==> src/rtl/col_parity_pkg.sv <==
// Shared types and constants for the column-parity engine.
// The optional theta-D result stage is selected with the macro COL_PARITY_THETA_D_EN.
package col_parity_pkg;

  localparam int NUM_LANES = 25;
  localparam int NUM_COLS  = 5;
  localparam int READ_LAT  = 1;

  localparam int LANE_BITS = 5;
  localparam int COL_BITS  = 3;

  typedef logic [LANE_BITS-1:0] lane_t;
  typedef logic [COL_BITS-1:0]  col_t;

  localparam lane_t LANE_LAST = lane_t'(NUM_LANES - 1);
  localparam col_t  COL_LAST  = col_t'(NUM_COLS - 1);

  typedef enum logic [2:0] {
    ST_IDLE,
    ST_READ,
    ST_TAIL,
    ST_WRITE,
    ST_DONE
  } state_t;

  // Mod-5 column step; wraps 4 -> 0 without any division.
  function automatic col_t col_inc(input col_t c);
    return (c == COL_LAST) ? '0 : c + col_t'(1);
  endfunction

endpackage

==> src/rtl/col_parity_acc.sv <==
// Five-column XOR accumulator bank with result selection.
// With COL_PARITY_THETA_D_EN defined the result is C[x-1] ^ rotl(C[x+1], 1); otherwise C[x].
module col_parity_acc
  import col_parity_pkg::*;
#(
  parameter int LANE_W = 64
) (
  input  logic              clk,
  input  logic              rst,
  input  logic              clear,
  input  logic              acc_en,
  input  col_t              acc_col,
  input  logic [LANE_W-1:0] acc_data,
  input  col_t              sel_col,
  output logic [LANE_W-1:0] result
);

  logic [LANE_W-1:0] c_q     [NUM_COLS];
  logic [LANE_W-1:0] col_val [NUM_COLS];

  always_ff @(posedge clk) begin
    // NOTE: this small register bank is reset explicitly; it is flops, not a RAM, and every job must start from zero.
    if (rst || clear) begin
      for (int i = 0; i < NUM_COLS; i++) c_q[i] <= '0;
    end else if (acc_en) begin
      for (int i = 0; i < NUM_COLS; i++) begin
        if (acc_col == col_t'(i)) c_q[i] <= c_q[i] ^ acc_data;
      end
    end
  end

`ifdef COL_PARITY_THETA_D_EN
  for (genvar x = 0; x < NUM_COLS; x++) begin : g_theta
    localparam int PREV = (x + NUM_COLS - 1) % NUM_COLS;
    localparam int NEXT = (x + 1) % NUM_COLS;
    assign col_val[x] = c_q[PREV] ^ {c_q[NEXT][LANE_W-2:0], c_q[NEXT][LANE_W-1]};
  end
`else
  for (genvar x = 0; x < NUM_COLS; x++) begin : g_plain
    assign col_val[x] = c_q[x];
  end
`endif

  always_comb begin
    result = '0;
    for (int i = 0; i < NUM_COLS; i++) begin
      if (sel_col == col_t'(i)) result = col_val[i];
    end
  end

endmodule

==> src/rtl/col_parity_engine.sv <==
// Column-parity job engine: reads 25 lanes, folds them into five column parities, writes five results.
// Build option: define COL_PARITY_THETA_D_EN to emit theta-D column values instead of raw parities.
module col_parity_engine
  import col_parity_pkg::*;
#(
  parameter int LANE_W = 64,
  parameter int IDX_W  = 10
) (
  input  logic               clk,
  input  logic               rst,
  input  logic               start,
  input  logic [IDX_W-1:0]   file_index,
  output logic               finish,
  output logic               busy,
  output logic               rd_en,
  output logic [IDX_W+4:0]   rd_addr,
  input  logic [LANE_W-1:0]  rd_data,
  output logic               wr_en,
  output logic [IDX_W+2:0]   wr_addr,
  output logic [LANE_W-1:0]  wr_data
);

  state_t           state_q, state_d;
  logic [IDX_W-1:0] idx_q;
  lane_t            lane_q;
  col_t             col_q;
  logic             acc_en_q;
  col_t             acc_col_q;
  logic             accept;

  assign accept = start && ((state_q == ST_IDLE) || (state_q == ST_DONE));

  // NOTE: every output and next-state variable gets a default first so no latch is inferred.
  always_comb begin
    state_d = state_q;
    rd_en   = 1'b0;
    wr_en   = 1'b0;
    busy    = 1'b0;
    finish  = 1'b0;
    case (state_q)
      ST_IDLE: begin
        if (accept) state_d = ST_READ;
      end
      ST_READ: begin
        rd_en = 1'b1;
        busy  = 1'b1;
        if (lane_q == LANE_LAST) state_d = ST_TAIL;
      end
      ST_TAIL: begin
        busy    = 1'b1;
        state_d = ST_WRITE;
      end
      ST_WRITE: begin
        wr_en = 1'b1;
        busy  = 1'b1;
        if (col_q == COL_LAST) state_d = ST_DONE;
      end
      ST_DONE: begin
        finish = 1'b1;
        if (accept) state_d = ST_READ;
      end
      default: state_d = ST_IDLE;
    endcase
  end

  // NOTE: sequential state uses non-blocking assignments so all flops update together at the edge.
  always_ff @(posedge clk) begin
    if (rst) begin
      state_q   <= ST_IDLE;
      idx_q     <= '0;
      lane_q    <= '0;
      col_q     <= '0;
      acc_en_q  <= 1'b0;
      acc_col_q <= '0;
    end else begin
      state_q   <= state_d;
      acc_en_q  <= rd_en;
      acc_col_q <= col_q;
      if (accept) begin
        idx_q  <= file_index;
        lane_q <= '0;
        col_q  <= '0;
      end else if (state_q == ST_READ) begin
        lane_q <= (lane_q == LANE_LAST) ? '0 : lane_q + lane_t'(1);
        col_q  <= col_inc(col_q);
      end else if (state_q == ST_WRITE) begin
        col_q  <= col_inc(col_q);
      end
    end
  end

  // Lane data lags rd_en by one cycle, so the accumulator uses the delayed strobe and column.
  col_parity_acc #(
    .LANE_W (LANE_W)
  ) u_acc (
    .clk      (clk),
    .rst      (rst),
    .clear    (accept),
    .acc_en   (acc_en_q),
    .acc_col  (acc_col_q),
    .acc_data (rd_data),
    .sel_col  (col_q),
    .result   (wr_data)
  );

  assign rd_addr = {idx_q, lane_q};
  assign wr_addr = {idx_q, col_q};

endmodule

==> config.mk <==
export PLATFORM = asap7
export DESIGN_NAME = col_parity_engine
export DESIGN_NICKNAME = d
export VERILOG_FILES = /design/src/rtl/col_parity_pkg.sv /design/src/rtl/col_parity_acc.sv /design/src/rtl/col_parity_engine.sv
export SDC_FILE = /design/constraint.sdc
export NUM_CORES = 1
export LEC_CHECK = 0
export ABC_AREA = 1
export ABC_CLOCK_PERIOD_IN_PS = 850
export BUFFER_PORTS_ARGS = -buffer_cell BUFx2_ASAP7_75t_R
export CAP_MARGIN = 0
export CORE_UTILIZATION = 40
export CORNER = WC
export DETAILED_ROUTE_END_ITERATION = 8
export GPL_TIMING_DRIVEN = 0
export SKIP_LAST_GASP = 1
export SYNTH_ARGS = -nofsm -noshare
export SYNTH_HDL_FRONTEND = slang
export SYNTH_SLANG_ARGS = --single-unit
export TNS_END_PERCENT = 5
==> constraint.sdc <==
# times in ps, capacitances in fF
create_clock -name clk -period 850 [get_ports clk]
set_input_delay 170 -clock clk [delete_from_list [all_inputs] [get_ports clk]]
set_output_delay 170 -clock clk [all_outputs]
set_load 1 [all_outputs]
==> asap7_excerpts/config.mk <==
# Some lines of asap7/config.mk
# The design's config.mk overrides what is set with ?=.
export DONT_USE_CELLS          = *x1p*_ASAP7* *xp*_ASAP7*
export DONT_USE_CELLS          += SDF* ICG*
export PLACE_DENSITY ?= 0.60
export MIN_ROUTING_LAYER       ?= M2
export MIN_CLK_ROUTING_LAYER   ?= M4
export MAX_ROUTING_LAYER       ?= M7
==> asap7_excerpts/tech.lef <==
# Some lines of asap7/lef/asap7_tech_1x_201209.lef
LAYER M1
  TYPE ROUTING ;
  DIRECTION VERTICAL ;
  PITCH 0.036 ;
  WIDTH 0.018 ;
END M1
LAYER M2
  TYPE ROUTING ;
  DIRECTION HORIZONTAL ;
  WIDTH 0.018 ;
  PITCH 0.045 0.036 ;
END M2
LAYER M3
  TYPE ROUTING ;
  DIRECTION VERTICAL ;
  PITCH 0.036 ;
  WIDTH 0.018 ;
END M3
LAYER M4
  TYPE ROUTING ;
  DIRECTION HORIZONTAL ;
  PITCH 0.048 ;
  WIDTH 0.024 ;
END M4
LAYER M5
  TYPE ROUTING ;
  DIRECTION VERTICAL ;
  PITCH 0.048 ;
  WIDTH 0.024 ;
END M5
LAYER M6
  TYPE ROUTING ;
  DIRECTION HORIZONTAL ;
  PITCH 0.064 ;
  WIDTH 0.032 ;
END M6
LAYER M7
  TYPE ROUTING ;
  DIRECTION VERTICAL ;
  PITCH 0.064 ;
  WIDTH 0.032 ;
  TYPE ROUTING ;
  DIRECTION VERTICAL ;
END M7
# Some lines of asap7/lef/asap7sc7p5t_28_R_1x_220121a.lef
SITE asap7sc7p5t
  CLASS CORE ;
  SIZE 0.054 BY 0.270 ;
END asap7sc7p5t
==> asap7_excerpts/setRC.tcl <==
# Some lines of asap7/setRC.tcl
# Resistance in kohm and capacitance in fF, per um of wire. Final timing uses extracted values instead.
set_layer_rc -layer M2 -resistance 4.62311E-02 -capacitance 1.84542E-01
set_layer_rc -layer M3 -resistance 3.63251E-02 -capacitance 1.53955E-01
set_layer_rc -layer M4 -resistance 2.03083E-02 -capacitance 1.89434E-01
set_layer_rc -layer M5 -resistance 1.93005E-02 -capacitance 1.71593E-01
set_layer_rc -layer M6 -resistance 1.18619E-02 -capacitance 1.76146E-01
set_layer_rc -layer M7 -resistance 1.25311E-02 -capacitance 1.47030E-01
set_wire_rc -signal -resistance 3.23151E-02 -capacitance 1.73323E-01
set_wire_rc -clock -resistance 5.13971E-02 -capacitance 1.44549E-01
==> asap7_excerpts/cells.lib <==
/* An excerpt, not the whole library; the values are those that the flow read. It holds, for a
   selection of cell families, the type with the most instances after synthesis of the first run.
   Some cells of the worst setup path after layout of the first run are included. Some of that
   path's arcs have their delay table, with only the index points near the path's slews and loads.
   Of an arc's conditions, only those that set its delay on the path are kept. All files have the
   units and conditions of the first. Other cells, attributes and tables are omitted. */
/* asap7/lib/NLDM/asap7sc7p5t_AO_RVT_SS_nldm_211120.lib.gz */
library (asap7sc7p5t_AO_RVT_SS_nldm_211120) {
  delay_model : table_lookup;
  capacitive_load_unit (1,ff);
  leakage_power_unit : "1pW";
  time_unit : "1ps";
  voltage_unit : "1V";
  nom_temperature : 100;
  nom_voltage : 0.63;
  operating_conditions (PVT_0P63V_100C) {
    process : 1;
    temperature : 100;
    voltage : 0.63;
  }
  lu_table_template (delay_template_7x7_x1) {
    variable_1 : input_net_transition;
    variable_2 : total_output_net_capacitance;
  }
  cell (AOI211x1_ASAP7_75t_R) {
    area : 0.17496;
    pin (Y) {
      direction : output;
      function : "(!A1 * !B * !C) + (!A2 * !B * !C)";
      max_capacitance : 46.08;
      timing () {
        related_pin : "C";
        timing_sense : negative_unate;
        timing_type : combinational;
        when : "(!A1 * A2 * !B)";
        cell_rise (delay_template_7x7_x1) {
          index_1 ("40, 80");
          index_2 ("1.44, 2.88");
          values ( \
            "34.8074, 48.6796", \
            "43.4256, 59.5061" \
          );
        }
      }
    }
    pin (A1) {
      direction : input;
      capacitance : 0.760731;
    }
    pin (A2) {
      direction : input;
      capacitance : 0.842862;
    }
    pin (B) {
      direction : input;
      capacitance : 0.820116;
    }
    pin (C) {
      direction : input;
      capacitance : 0.904409;
    }
  }
}
/* asap7/lib/NLDM/asap7sc7p5t_INVBUF_RVT_SS_nldm_220122.lib.gz */
library (asap7sc7p5t_INVBUF_RVT_SS_nldm_211120) {
  lu_table_template (delay_template_7x7_x1) {
    variable_1 : input_net_transition;
    variable_2 : total_output_net_capacitance;
  }
  cell (BUFx2_ASAP7_75t_R) {
    area : 0.0729;
    pin (Y) {
      direction : output;
      function : "A";
      max_capacitance : 92.16;
      timing () {
        related_pin : "A";
        timing_sense : positive_unate;
        timing_type : combinational;
        cell_rise (delay_template_7x7_x1) {
          index_1 ("40, 80, 160, 320");
          index_2 ("11.52, 23.04, 46.08");
          values ( \
            "70.2806, 107.291, 181.112", \
            "80.8792, 117.768, 191.583", \
            "95.437, 132.318, 205.994", \
            "115.442, 152.355, 226.391" \
          );
        }
        cell_fall (delay_template_7x7_x1) {
          index_1 ("20, 40");
          index_2 ("1.44, 2.88, 5.76");
          values ( \
            "32.9584, 37.607, 45.5072", \
            "39.9892, 44.6455, 52.5143" \
          );
        }
      }
    }
    pin (A) {
      direction : input;
      capacitance : 0.5065;
    }
  }
  cell (INVx1_ASAP7_75t_R) {
    area : 0.04374;
    leakage_power () {
      value : 707.158;
    }
    pin (Y) {
      direction : output;
      function : "!A";
      max_capacitance : 46.08;
    }
    pin (A) {
      direction : input;
      capacitance : 0.578766;
    }
  }
  cell (INVx2_ASAP7_75t_R) {
    area : 0.05832;
    pin (Y) {
      direction : output;
      function : "!A";
      max_capacitance : 92.16;
      timing () {
        related_pin : "A";
        timing_sense : negative_unate;
        timing_type : combinational;
        cell_fall (delay_template_7x7_x1) {
          index_1 ("80, 160");
          index_2 ("1.44, 2.88, 5.76, 11.52");
          values ( \
            "23.0666, 31.2309, 43.3065, 60.842", \
            "31.041, 42.288, 59.2652, 84.1483" \
          );
        }
      }
    }
    pin (A) {
      direction : input;
      capacitance : 1.10936;
    }
  }
}
/* asap7/lib/NLDM/asap7sc7p5t_SEQ_RVT_SS_nldm_220123.lib */
library (asap7sc7p5t_SEQ_RVT_SS_nldm_220123) {
  lu_table_template (delay_template_7x7) {
    variable_1 : input_net_transition;
    variable_2 : total_output_net_capacitance;
  }
  cell (DFFHQNx1_ASAP7_75t_R) {
    area : 0.2916;
    leakage_power () {
      value : 3148.24;
    }
    pin (QN) {
      direction : output;
      function : "IQN";
      max_capacitance : 46.08;
      timing () {
        related_pin : "CLK";
        timing_sense : non_unate;
        timing_type : rising_edge;
        cell_rise (delay_template_7x7) {
          index_1 ("20, 40, 80");
          index_2 ("1.44, 2.88, 5.76");
          values ( \
            "82.0118, 94.5251, 115.641", \
            "88.81, 101.323, 122.435", \
            "99.1698, 111.686, 132.8" \
          );
        }
      }
    }
    pin (CLK) {
      direction : input;
      capacitance : 0.446638;
    }
    pin (D) {
      direction : input;
      capacitance : 0.524726;
    }
    ff (IQN,IQNN) {
      clocked_on : "CLK";
      next_state : "!D";
    }
  }
}
/* asap7/lib/NLDM/asap7sc7p5t_SIMPLE_RVT_SS_nldm_211120.lib.gz */
library (asap7sc7p5t_SIMPLE_RVT_SS_nldm_211120) {
  lu_table_template (delay_template_7x7_x1) {
    variable_1 : input_net_transition;
    variable_2 : total_output_net_capacitance;
  }
  cell (NAND3x1_ASAP7_75t_R) {
    area : 0.16038;
    pin (Y) {
      direction : output;
      function : "(!A) + (!B) + (!C)";
      max_capacitance : 46.08;
      timing () {
        related_pin : "A";
        timing_sense : negative_unate;
        timing_type : combinational;
        cell_rise (delay_template_7x7_x1) {
          index_1 ("20, 40, 80");
          index_2 ("0.72, 1.44");
          values ( \
            "19.3449, 24.2808", \
            "25.4703, 31.375", \
            "33.9441, 41.9611" \
          );
        }
      }
    }
    pin (A) {
      direction : input;
      capacitance : 1.2053;
    }
    pin (B) {
      direction : input;
      capacitance : 1.17111;
    }
    pin (C) {
      direction : input;
      capacitance : 1.11928;
    }
  }
  cell (NOR2x1_ASAP7_75t_R) {
    area : 0.08748;
    leakage_power () {
      value : 1352.53;
    }
    pin (Y) {
      direction : output;
      function : "(!A * !B)";
      max_capacitance : 46.08;
      timing () {
        related_pin : "B";
        timing_sense : negative_unate;
        timing_type : combinational;
        cell_fall (delay_template_7x7_x1) {
          index_1 ("40, 80, 160");
          index_2 ("1.44, 2.88");
          values ( \
            "25.8017, 33.9297", \
            "35.2207, 46.3748", \
            "48.4326, 64.1508" \
          );
        }
      }
    }
    pin (A) {
      direction : input;
      capacitance : 0.940205;
    }
    pin (B) {
      direction : input;
      capacitance : 0.955654;
    }
  }
}
# Word level (Yosys, flattened, before mapping)
# Memory sizes are Yosys's and may differ from the RTL's.
# Cells that the tools add are included.
# W data, S select, Z words.
# op_classes
n_addsub	2
n_eq_ne	16
muxes	44
bitwise	10
reduce_logical	11
# ops
cell	count
$mux W64	10
$xor A64 B64 Y64	5
$mux W1	26
$eq A3 B2 Y1 const B	6
$mux W3	6
$pmux W3 S4	1
$eq A3 B1 Y1 const B	3
$eq A3 B3 Y1 const B	3
$logic_not A3 Y1	3
$add A5 B1 Y5 const B	1
$eq A5 B5 Y1 const B	1
$mux W5	1
$or A1 B1 Y1	5
$ne A2 B1 Y1 const B	2
$reduce_or A2 Y1	2
$add A3 B1 Y3 const B	1
$reduce_and A3 Y1	1
$reduce_or A3 Y1	1
$logic_or A1 B1 Y1	2
$ne A2 B2 Y1 const B	1
$reduce_bool A2 Y1	1
$logic_and A1 B1 Y1	1
# word_totals
register_bits	25
ram_bits	320
in_bits	77
output_inout_bits	96
elab_cells	90
memories	1
# mem_list
memory	depth	width	read_ports	rd_clocked_by_memory_dff	wr	line	text
u_acc.c_q	5	64	5	0	5	col_parity_acc.sv:18	logic [LANE_W-1:0] c_q [NUM_COLS];

# Logic depth before layout (Yosys ltp)
# Gate-level depths: netlist of the first run.
# logic_depth
word_depth	7
ltp_mapped	10
depth_no_buf	7

# Modules after synthesis
# A second synthesis of the first run with hierarchy kept.
# unflattened
hier_cells	2875
area_unflattened_um2	359.528
# modules_own_cells
mod	instances	cells_each	area_each_um2	seq_area_each_um2
col_parity_acc	1	2717	339.976	93.312
col_parity_engine	1	158	19.552	7.290

# Least setup slack after synthesis of the first run
# No wires, ideal clock.
# synth_timing
kind	register -> output
from	reg col_q[2]
to	out wr_data[13]
arrival_time_ps	361.1
required_ps	680.0
path_slack_ps	318.9
path_stages_with_launch	8
path_buffers	2
cell_sequence	DFFHQNx1 > INVx2 > NAND3x1 > BUFx2 > BUFx2 > NOR2x1 > AOI211x1 > NAND2x1
# synth_via
elab_chain_cells	6
elab_cells_between_ends	10
cone_classes	eq/ne: 4; mux: 5; reduce/logical: 1
# synth_rtl
item	line	text
start, declared	col_parity_engine.sv:26	col_t col_q;
start signal, assigned	col_parity_engine.sv:85	col_q <= col_inc(col_q);
start signal, assigned	col_parity_engine.sv:87	col_q <= col_inc(col_q);
$logic_not A3 Y1	col_parity_acc.sv:47	if (sel_col == col_t'(i)) result = col_val[i];
$mux W64 (4 in series)	col_parity_acc.sv:47	
$mux W64 *	col_parity_acc.sv:47	
end, declared	col_parity_engine.sv:20	output logic [LANE_W-1:0] wr_data
# Every way passes the cells marked *; elsewhere a longest branch is shown, timed or not.

# Worst setup path after layout of the first run
# layout_timing
from	reg col_q[2]
to	out wr_data[36]
# Same word-level chain as after synthesis.

# Use of the excerpt's cells after synthesis of the first run
# synth_cell_usage
cell	count	area_um2
NOR2x1	397	34.730
INVx1	356	15.571
DFFHQNx1	345	100.602
NAND3x1	328	52.605
BUFx2	98	7.144
AOI211x1	62	10.848
INVx2	3	0.175
types not in the excerpt (21)	941	114.059
total	2530	335.734

# Worst setup path after layout of the first run, arc by arc
# With extracted wires. A load is pins plus wire; the timer also models wire resistance, so a delay can differ from the table's value at that load.
# layout_launch
kind	register -> output
launch_clock_arrival_ps	136.0
# layout_path_arcs
cell	pins	edges	wire_delay_in_ps	input_transition_ps	fanout	load_cap_fF	cell_delay_ps	t_out_ps
DFFHQNx1	CLK->QN	rise->rise	0.0	21.5	6	5.08	110.9	246.9
INVx2	A->Y	rise->fall	0.5	91.1	4	4.04	37.8	285.2
NAND3x1	A->Y	fall->rise	0.3	43.1	2	1.15	29.7	315.2
BUFx2	A->Y	rise->rise	0.1	49.0	10	12.96	75.6	390.8
BUFx2	A->Y	rise->rise	4.2	103.7	10	13.23	89.7	484.7
NOR2x1	B->Y	rise->fall	2.7	104.6	1	1.51	39.8	527.2
AOI211x1	C->Y	fall->rise	0.2	40.2	1	1.83	38.5	565.9
NAND2x1	B->Y	rise->fall	0.3	58.2	1	0.80	20.5	586.7
BUFx2	A->Y	fall->fall	0.1	22.7	1	1.28	33.3	620.2
# layout_path_end
arrival_time_ps	620.3
required_ps	680.0
path_slack_ps	59.7

==> results of run 1 <==
## cell usage after synthesis
| cell | number |
|---|---|
| NOR2x1 | 397 |
| INVx2 | 3 |
| AND3x1 | 7 |
| OA211x2 | 10 |
| BUFx4f | 5 |
| OAI21x1 | 197 |
| AND3x2 | 1 |
| NAND3x1 | 328 |
| BUFx5 | 5 |
| OA21x2 | 6 |
| AOI21x1 | 9 |
| NOR2x2 | 3 |
| NAND2x1 | 154 |
| BUFx3 | 42 |
| NAND2x2 | 3 |
| BUFx2 | 98 |
| AOI211x1 | 62 |
| AND2x2 | 69 |
| BUFx4 | 3 |
| INVx1 | 356 |
| XOR2x2 | 62 |
| AO21x1 | 68 |
| AOI22x1 | 66 |
| DFFHQNx1 | 345 |
| NOR3x1 | 6 |
| XNOR2x2 | 192 |
| INVx3 | 1 |
| BUFx6f | 32 |
## final timing paths
| path | end | from | slack, ps | cells after the start |
|---|---|---|---|---|
| worst max-delay path | wr_data[36] | col_q[2] | 60 | 8 |
| worst min-delay path | state_q[0] | rst | 78 | 2 |
| worst max register to register | u_acc.c_q[0][226] | state_q[1] | 384 | 8 |
| worst min register to register | u_acc.c_q[0][99] | u_acc.c_q[0][99] | 107 | 3 |
## power by group through the flow
stage | logic (W) | clock network (W) | registers, W
after CTS | 0.000563 | 0.000351 | 0.000473
final | 0.000558 | 0.000347 | 0.000473
after global placement | 0.000557 | 0 | 0.000485
after detailed placement | 0.000561 | 0 | 0.000486
after global routing | 0.000585 | 0.000362 | 0.000475
after floorplan | 0.000453 | 0 | 0.000484
## placed cells by master, fill, tap and decap left out, types with 4 or more instances in the layout
cell / instances
NOR2x1: 397
INVx1: 356
DFFHQNx1: 345
NAND3x1: 328
BUFx2: 271
OAI21x1: 197
XNOR2x2: 192
NAND2x1: 154
AND2x2: 69
AO21x1: 68
AOI22x1: 66
XOR2x2: 62
AOI211x1: 62
BUFx3: 42
BUFx6f: 32
BUFx16f: 20
OA211x2: 10
AOI21x1: 9
BUFx4f: 8
AND3x1: 7
OA21x2: 6
NOR3x1: 6
BUFx5: 5
BUFx24: 5
INVx3: 4
## logic make-up after synthesis
kind of cell / synth area share [%]
AND/OR/NAND/NOR: 32.6
buffers and inverters: 9.76
AO/OA/AOI/OAI: 15.6
flip-flops: 30.0
XOR/XNOR: 12.1
## flip-flops by register name (all words and copies together) (netlist names)
| register | cells |
|---|---|
| u_acc.c_q | 320 |
| idx_q | 10 |
| lane_q | 5 |
| acc_col_q | 3 |
| col_q | 3 |
| state_q | 3 |
| acc_en_q | 1 |
## layout make-up
| type | instances | area, µm² | share of cell area [%] |
|---|---|---|---|
| timing repair buffer | 171 | 12.5 | 3.40 |
| inverter | 360 | 15.8 | 4.32 |
| multi-input combinational | 1640 | 202 | 55.2 |
| tap | 268 | 7.81 | 2.13 |
| buffer | 185 | 17.0 | 4.63 |
| clock inverter | 5 | 0.467 | 0.127 |
| clock buffer | 35 | 10.0 | 2.74 |
| sequential | 345 | 101 | 27.4 |
## through the flow
step	hold WS [ps]	utilization [%]	worst slack (ps)	std cells	total power (W)
6_report	78.0	43.8	59.7	3009	0.00138
2_1_floorplan	103	-	319	2530	0.000936
4_1_cts	71.2	43.8	47.0	3009	0.00139
5_1_grt	70.7	43.8	29.3	3009	0.00142
3_5_place_dp	106	42.6	200	2969	0.00105
3_3_place_gp	106	42.6	198	2969	0.00104
## metal layers
layer / global-route usage, % / part of all wire (%) / routed length [µm]
M6: 0 / 0 / 0
M5: 1.47 / 2.2 / 171
M3: 20.1 / 50 / 3790
M2: 22.1 / 42 / 3210
M7: 0 / 0 / 0
M4: 1.79 / 5.8 / 439
==> out/results.tsv, run 1 <==
metric	value	unit
status	finished clean	
fin_crit_sh	93.0	%
fillers	4067	
final_area	367	µm²
place_congestion	0.564	
final_nets	2803	
powerDensity	3760	nW/µm²
finalMaxSlewViolations	0	
ys_seq_area_share	30.0	%
syn_to_final_growth	9.17	%
drt_wl_total	7.61	mm
avgViaCountPerCell	7.04	
numPortBuffers	171	
ctsHoldBuffers	0	
numClockSinks	345	
p_seq_share	34.3	%
skew	12.4	ps
crit_path_end_kind	output pin	
synth_fp_nets	2607	
p_leak	4410	nW
path_buf_inv	4	
critPathTopFamily	buffers and inverters	
hold_viol	0	
tritoncts	built	
max_freq	1.27	GHz
clk_latency	137	ps
maxCapViolations	0	
path_class	reg2out	
grt_max_degree	22	
dp_hpwl	5.61	mm
grt_usage	9.42	%
drcViolationCount	0	
syn_avg_cell_area	0.133	µm²
yosys_warnings	1	
critical-path-slowest-cell	DFFHQNx1	
diodes	0	
netSwitchingFraction	38.3	%
synth_top_area_share	30.0	%
fin_crit	790	ps
share_comb_of_total_power	40.5	%
synth_cell_types	28	
clock_power_share	25.2	%
synthCells	2530	
cts_root_buf	BUFx8	
grt_pass1_vias	20400	
crit_arrival	620	ps
crit_path_start_kind	register	
synth_seq_cells	345	
grt_overflow	0	
dpl_cell_area	356	µm²
ant_nets	0	
netlist_top_cells_area	DFFHQNx1, NAND3x1, NOR2x1, XNOR2x2, OAI21x1	
worst_slew_pin_slew	189	ps
dr.pass1.iters	4	
layout-drive-gt1-share	27.2	%
vias	21200	
ir_drop	2.10	mV
clk_path_buf_depth	3	
slowest_delay	111	ps
wl_per_cell	2.53	µm
initialDrtViolationCount	264	
path_cells	INVx2, NAND3x1, BUFx2, BUFx2, NOR2x1, AOI211x1, NAND2x1, BUFx2	
crit_required	680	ps
rows	107	
htreeDepth	1	
finalSetupViolCount	0	
yosysTopAreaCell	DFFHQNx1	
syn-cell-area	336	µm²
cts_setup_buffers	0	
cts_resized	0	
path_max_fanout	10	
grt_pass1_wl	11.4	mm
p_switching	0.000527	W
grt_setup_unrepaired	false	
io_pins	173	
hp-class	in2reg	
cts_buffers	23	
crit_top_cell	BUFx2	
die_area	959	µm²
maxSlewHeadroom	41.0	%
core_area	836	µm²
intPower	0.000846	W
die_x	31.0	µm
start_util	40.2	%
die_h	31.0	µm
fin_tns_setup	0	ps
clkTransAtPathRegs	22	ps
(Power assumes the default switching activity.)
==> run 2: changes to the inputs <==
--- a/config.mk
+++ b/config.mk
@@ -13,8 +13,8 @@
 export CORNER = WC
 export DETAILED_ROUTE_END_ITERATION = 8
 export GPL_TIMING_DRIVEN = 0
+export RECOVER_POWER = 100
 export SKIP_LAST_GASP = 1
 export SYNTH_ARGS = -nofsm -noshare
 export SYNTH_HDL_FRONTEND = slang
 export SYNTH_SLANG_ARGS = --single-unit
-export TNS_END_PERCENT = 5
==> run 2 against run 1 <==
Largest cell class unchanged. Via count increased by 0.11%. Worst setup slack got worse by 2.1 ps. Final area decreased by 0.51%. Critical path type unchanged. Die area unchanged.
==> out/results.tsv, run 2 (synthesis results as in run 1) <==
metric	value	unit
core_area	836	µm²
crit_top_cell	BUFx2	
vias	21200	
path_class	reg2out	
m4WireLength	437	µm
top_regs	u_acc.c_q (320), idx_q (10), lane_q (5)	
grt_pass1_vias	20400	
start_util	40.2	%
share_comb_of_total_power	40.1	%
max_freq	1.26	GHz
grt_usage	9.42	%
crit_path_end_kind	output pin	
die_area	959	µm²
cts_buffers	23	
maxSlewHeadroom	42.3	%
final_common_cell	NOR2x1	
powerDensity	3750	nW/µm²
diodes	0	
place_inst	2969	
cts_setup_buffers	0	
ant_nets	0	
slowest_delay	107	ps
htreeDepth	1	
final_cell_mix	NOR2x1, INVx1, DFFHQNx1, NAND3x1, BUFx2	
route.m3.wl	3.79	mm
crit_path_start_kind	register	
clkTransAtPathRegs	22	ps
status	finished clean	
critical-path-slowest-cell	DFFHQNx1	
power	0.00137	W
crit_arrival	622	ps
netSwitchingFraction	38.4	%
rows	107	
cts_resized	0	
place_congestion	0.564	
numPortBuffers	171	
p_leak	4350	nW
fin_tns_setup	0	ps
wl_per_cell	2.53	µm
skew	12.2	ps
numClockSinks	345	
p_switching	0.000525	W
grt_setup_unrepaired	false	
syn_to_final_growth	8.62	%
grt_overflow	0	
drt_wl_total	7.61	mm
hold_viol	0	
fin_crit	792	ps
clk_latency	137	ps
tritoncts	built	
avgViaCountPerCell	7.05	
dp_hpwl	5.61	mm
dr.pass1.iters	4	
wl_m2	3.21	mm
fin_crit_sh	93.2	%
grt_pass1_wl	11.4	mm
top_register	u_acc.c_q	
intPower	0.000838	W
maxCapViolations	0	
layout-drive-gt1-share	27.0	%
ir_drop	2.09	mV
p_seq_share	34.6	%
finalMaxSlewViolations	0	
instances_no_fill	3009	
largest_reg_flops	320	
finalSetupViolCount	0	
worst_slew_pin_slew	185	ps
drcViolationCount	0	
initialDrtViolationCount	268	
io_pins	173	
path_cells	INVx1, AND3x1, BUFx2, BUFx2, AOI211x1, NAND2x1, BUFx2	
clock_power_share	25.3	%
die_x	31.0	µm
path_max_fanout	10	
ctsHoldBuffers	0	
grt_max_degree	22	
die_h	31.0	µm
crit_required	680	ps
clk_path_buf_depth	3	
cts_root_buf	BUFx8	
hp-class	in2reg	
final_nets	2803	
[run 2: cell types whose count changed in the layout (fill, tap and decap cells not counted), moves of 2 or more]
cell / change
BUFx2: +33
INVx2: -2
BUFx6f: -19
BUFx3: -11
BUFx4f: -3
INVx1: +3
[run 2: cell type report]
| class | count | area, µm² |
|---|---|---|
| inverter | 360 | 15.8 |
| timing repair buffer | 171 | 12.5 |
| sequential | 345 | 101 |
| clock inverter | 5 | 0.467 |
| fill | 4078 | 472 |
| clock buffer | 35 | 10.0 |
| buffer | 185 | 15.3 |
| multi-input combinational | 1640 | 202 |
| tap | 268 | 7.81 |
[run 2: power by group through the flow]
stage | registers (W) | logic, W | clock network, W
floorplan | 0.000484 | 0.000453 | 0
global placement | 0.000485 | 0.000557 | 0
detailed placement | 0.000486 | 0.000561 | 0
CTS | 0.000473 | 0.000563 | 0.000351
global route | 0.000474 | 0.000575 | 0.000362
finish | 0.000472 | 0.000548 | 0.000347
[run 2: final timing paths]
| path | endpoint | depth (start not counted) | slack [ps] | startpoint |
|---|---|---|---|---|
| hold / removal | state_q[0] | 2 | 75 | rst |
| setup / recovery | wr_data[36] | 7 | 58 | col_q[1] |
| setup reg to reg | u_acc.c_q[0][230] | 8 | 242 | state_q[1] |
| hold reg to reg | acc_col_q[1] | 1 | 107 | col_q[1] |
[run 2: metrics by stage]
step	worst slack (ps)	instance area, µm²	util, %	hold slack [ps]
after floorplan	319	336	-	103
after global placement	198	356	42.6	106
after detailed placement	200	356	42.6	106
after CTS	47.0	367	43.8	71.2
after global routing	28.7	365	43.6	67.9
final	57.6	365	43.6	75.4
[run 2: routing by layer]
layer	up-vias	GRT usage, %	part of all wire (%)
M4	135	1.79	5.7
M7	-	0	0
M5	0	1.47	2.2
M2	12000	22.1	42
M1	8348	-	-
M6	0	0	0
M3	698	20.1	50
[run 2: worst max-delay path: cells and delay by family, from the launching register on]
kind / cells / cell delay (ps)
flops: 1 / 107
simple gates: 2 / 74
compound gates: 1 / 61
buf+inv: 4 / 235
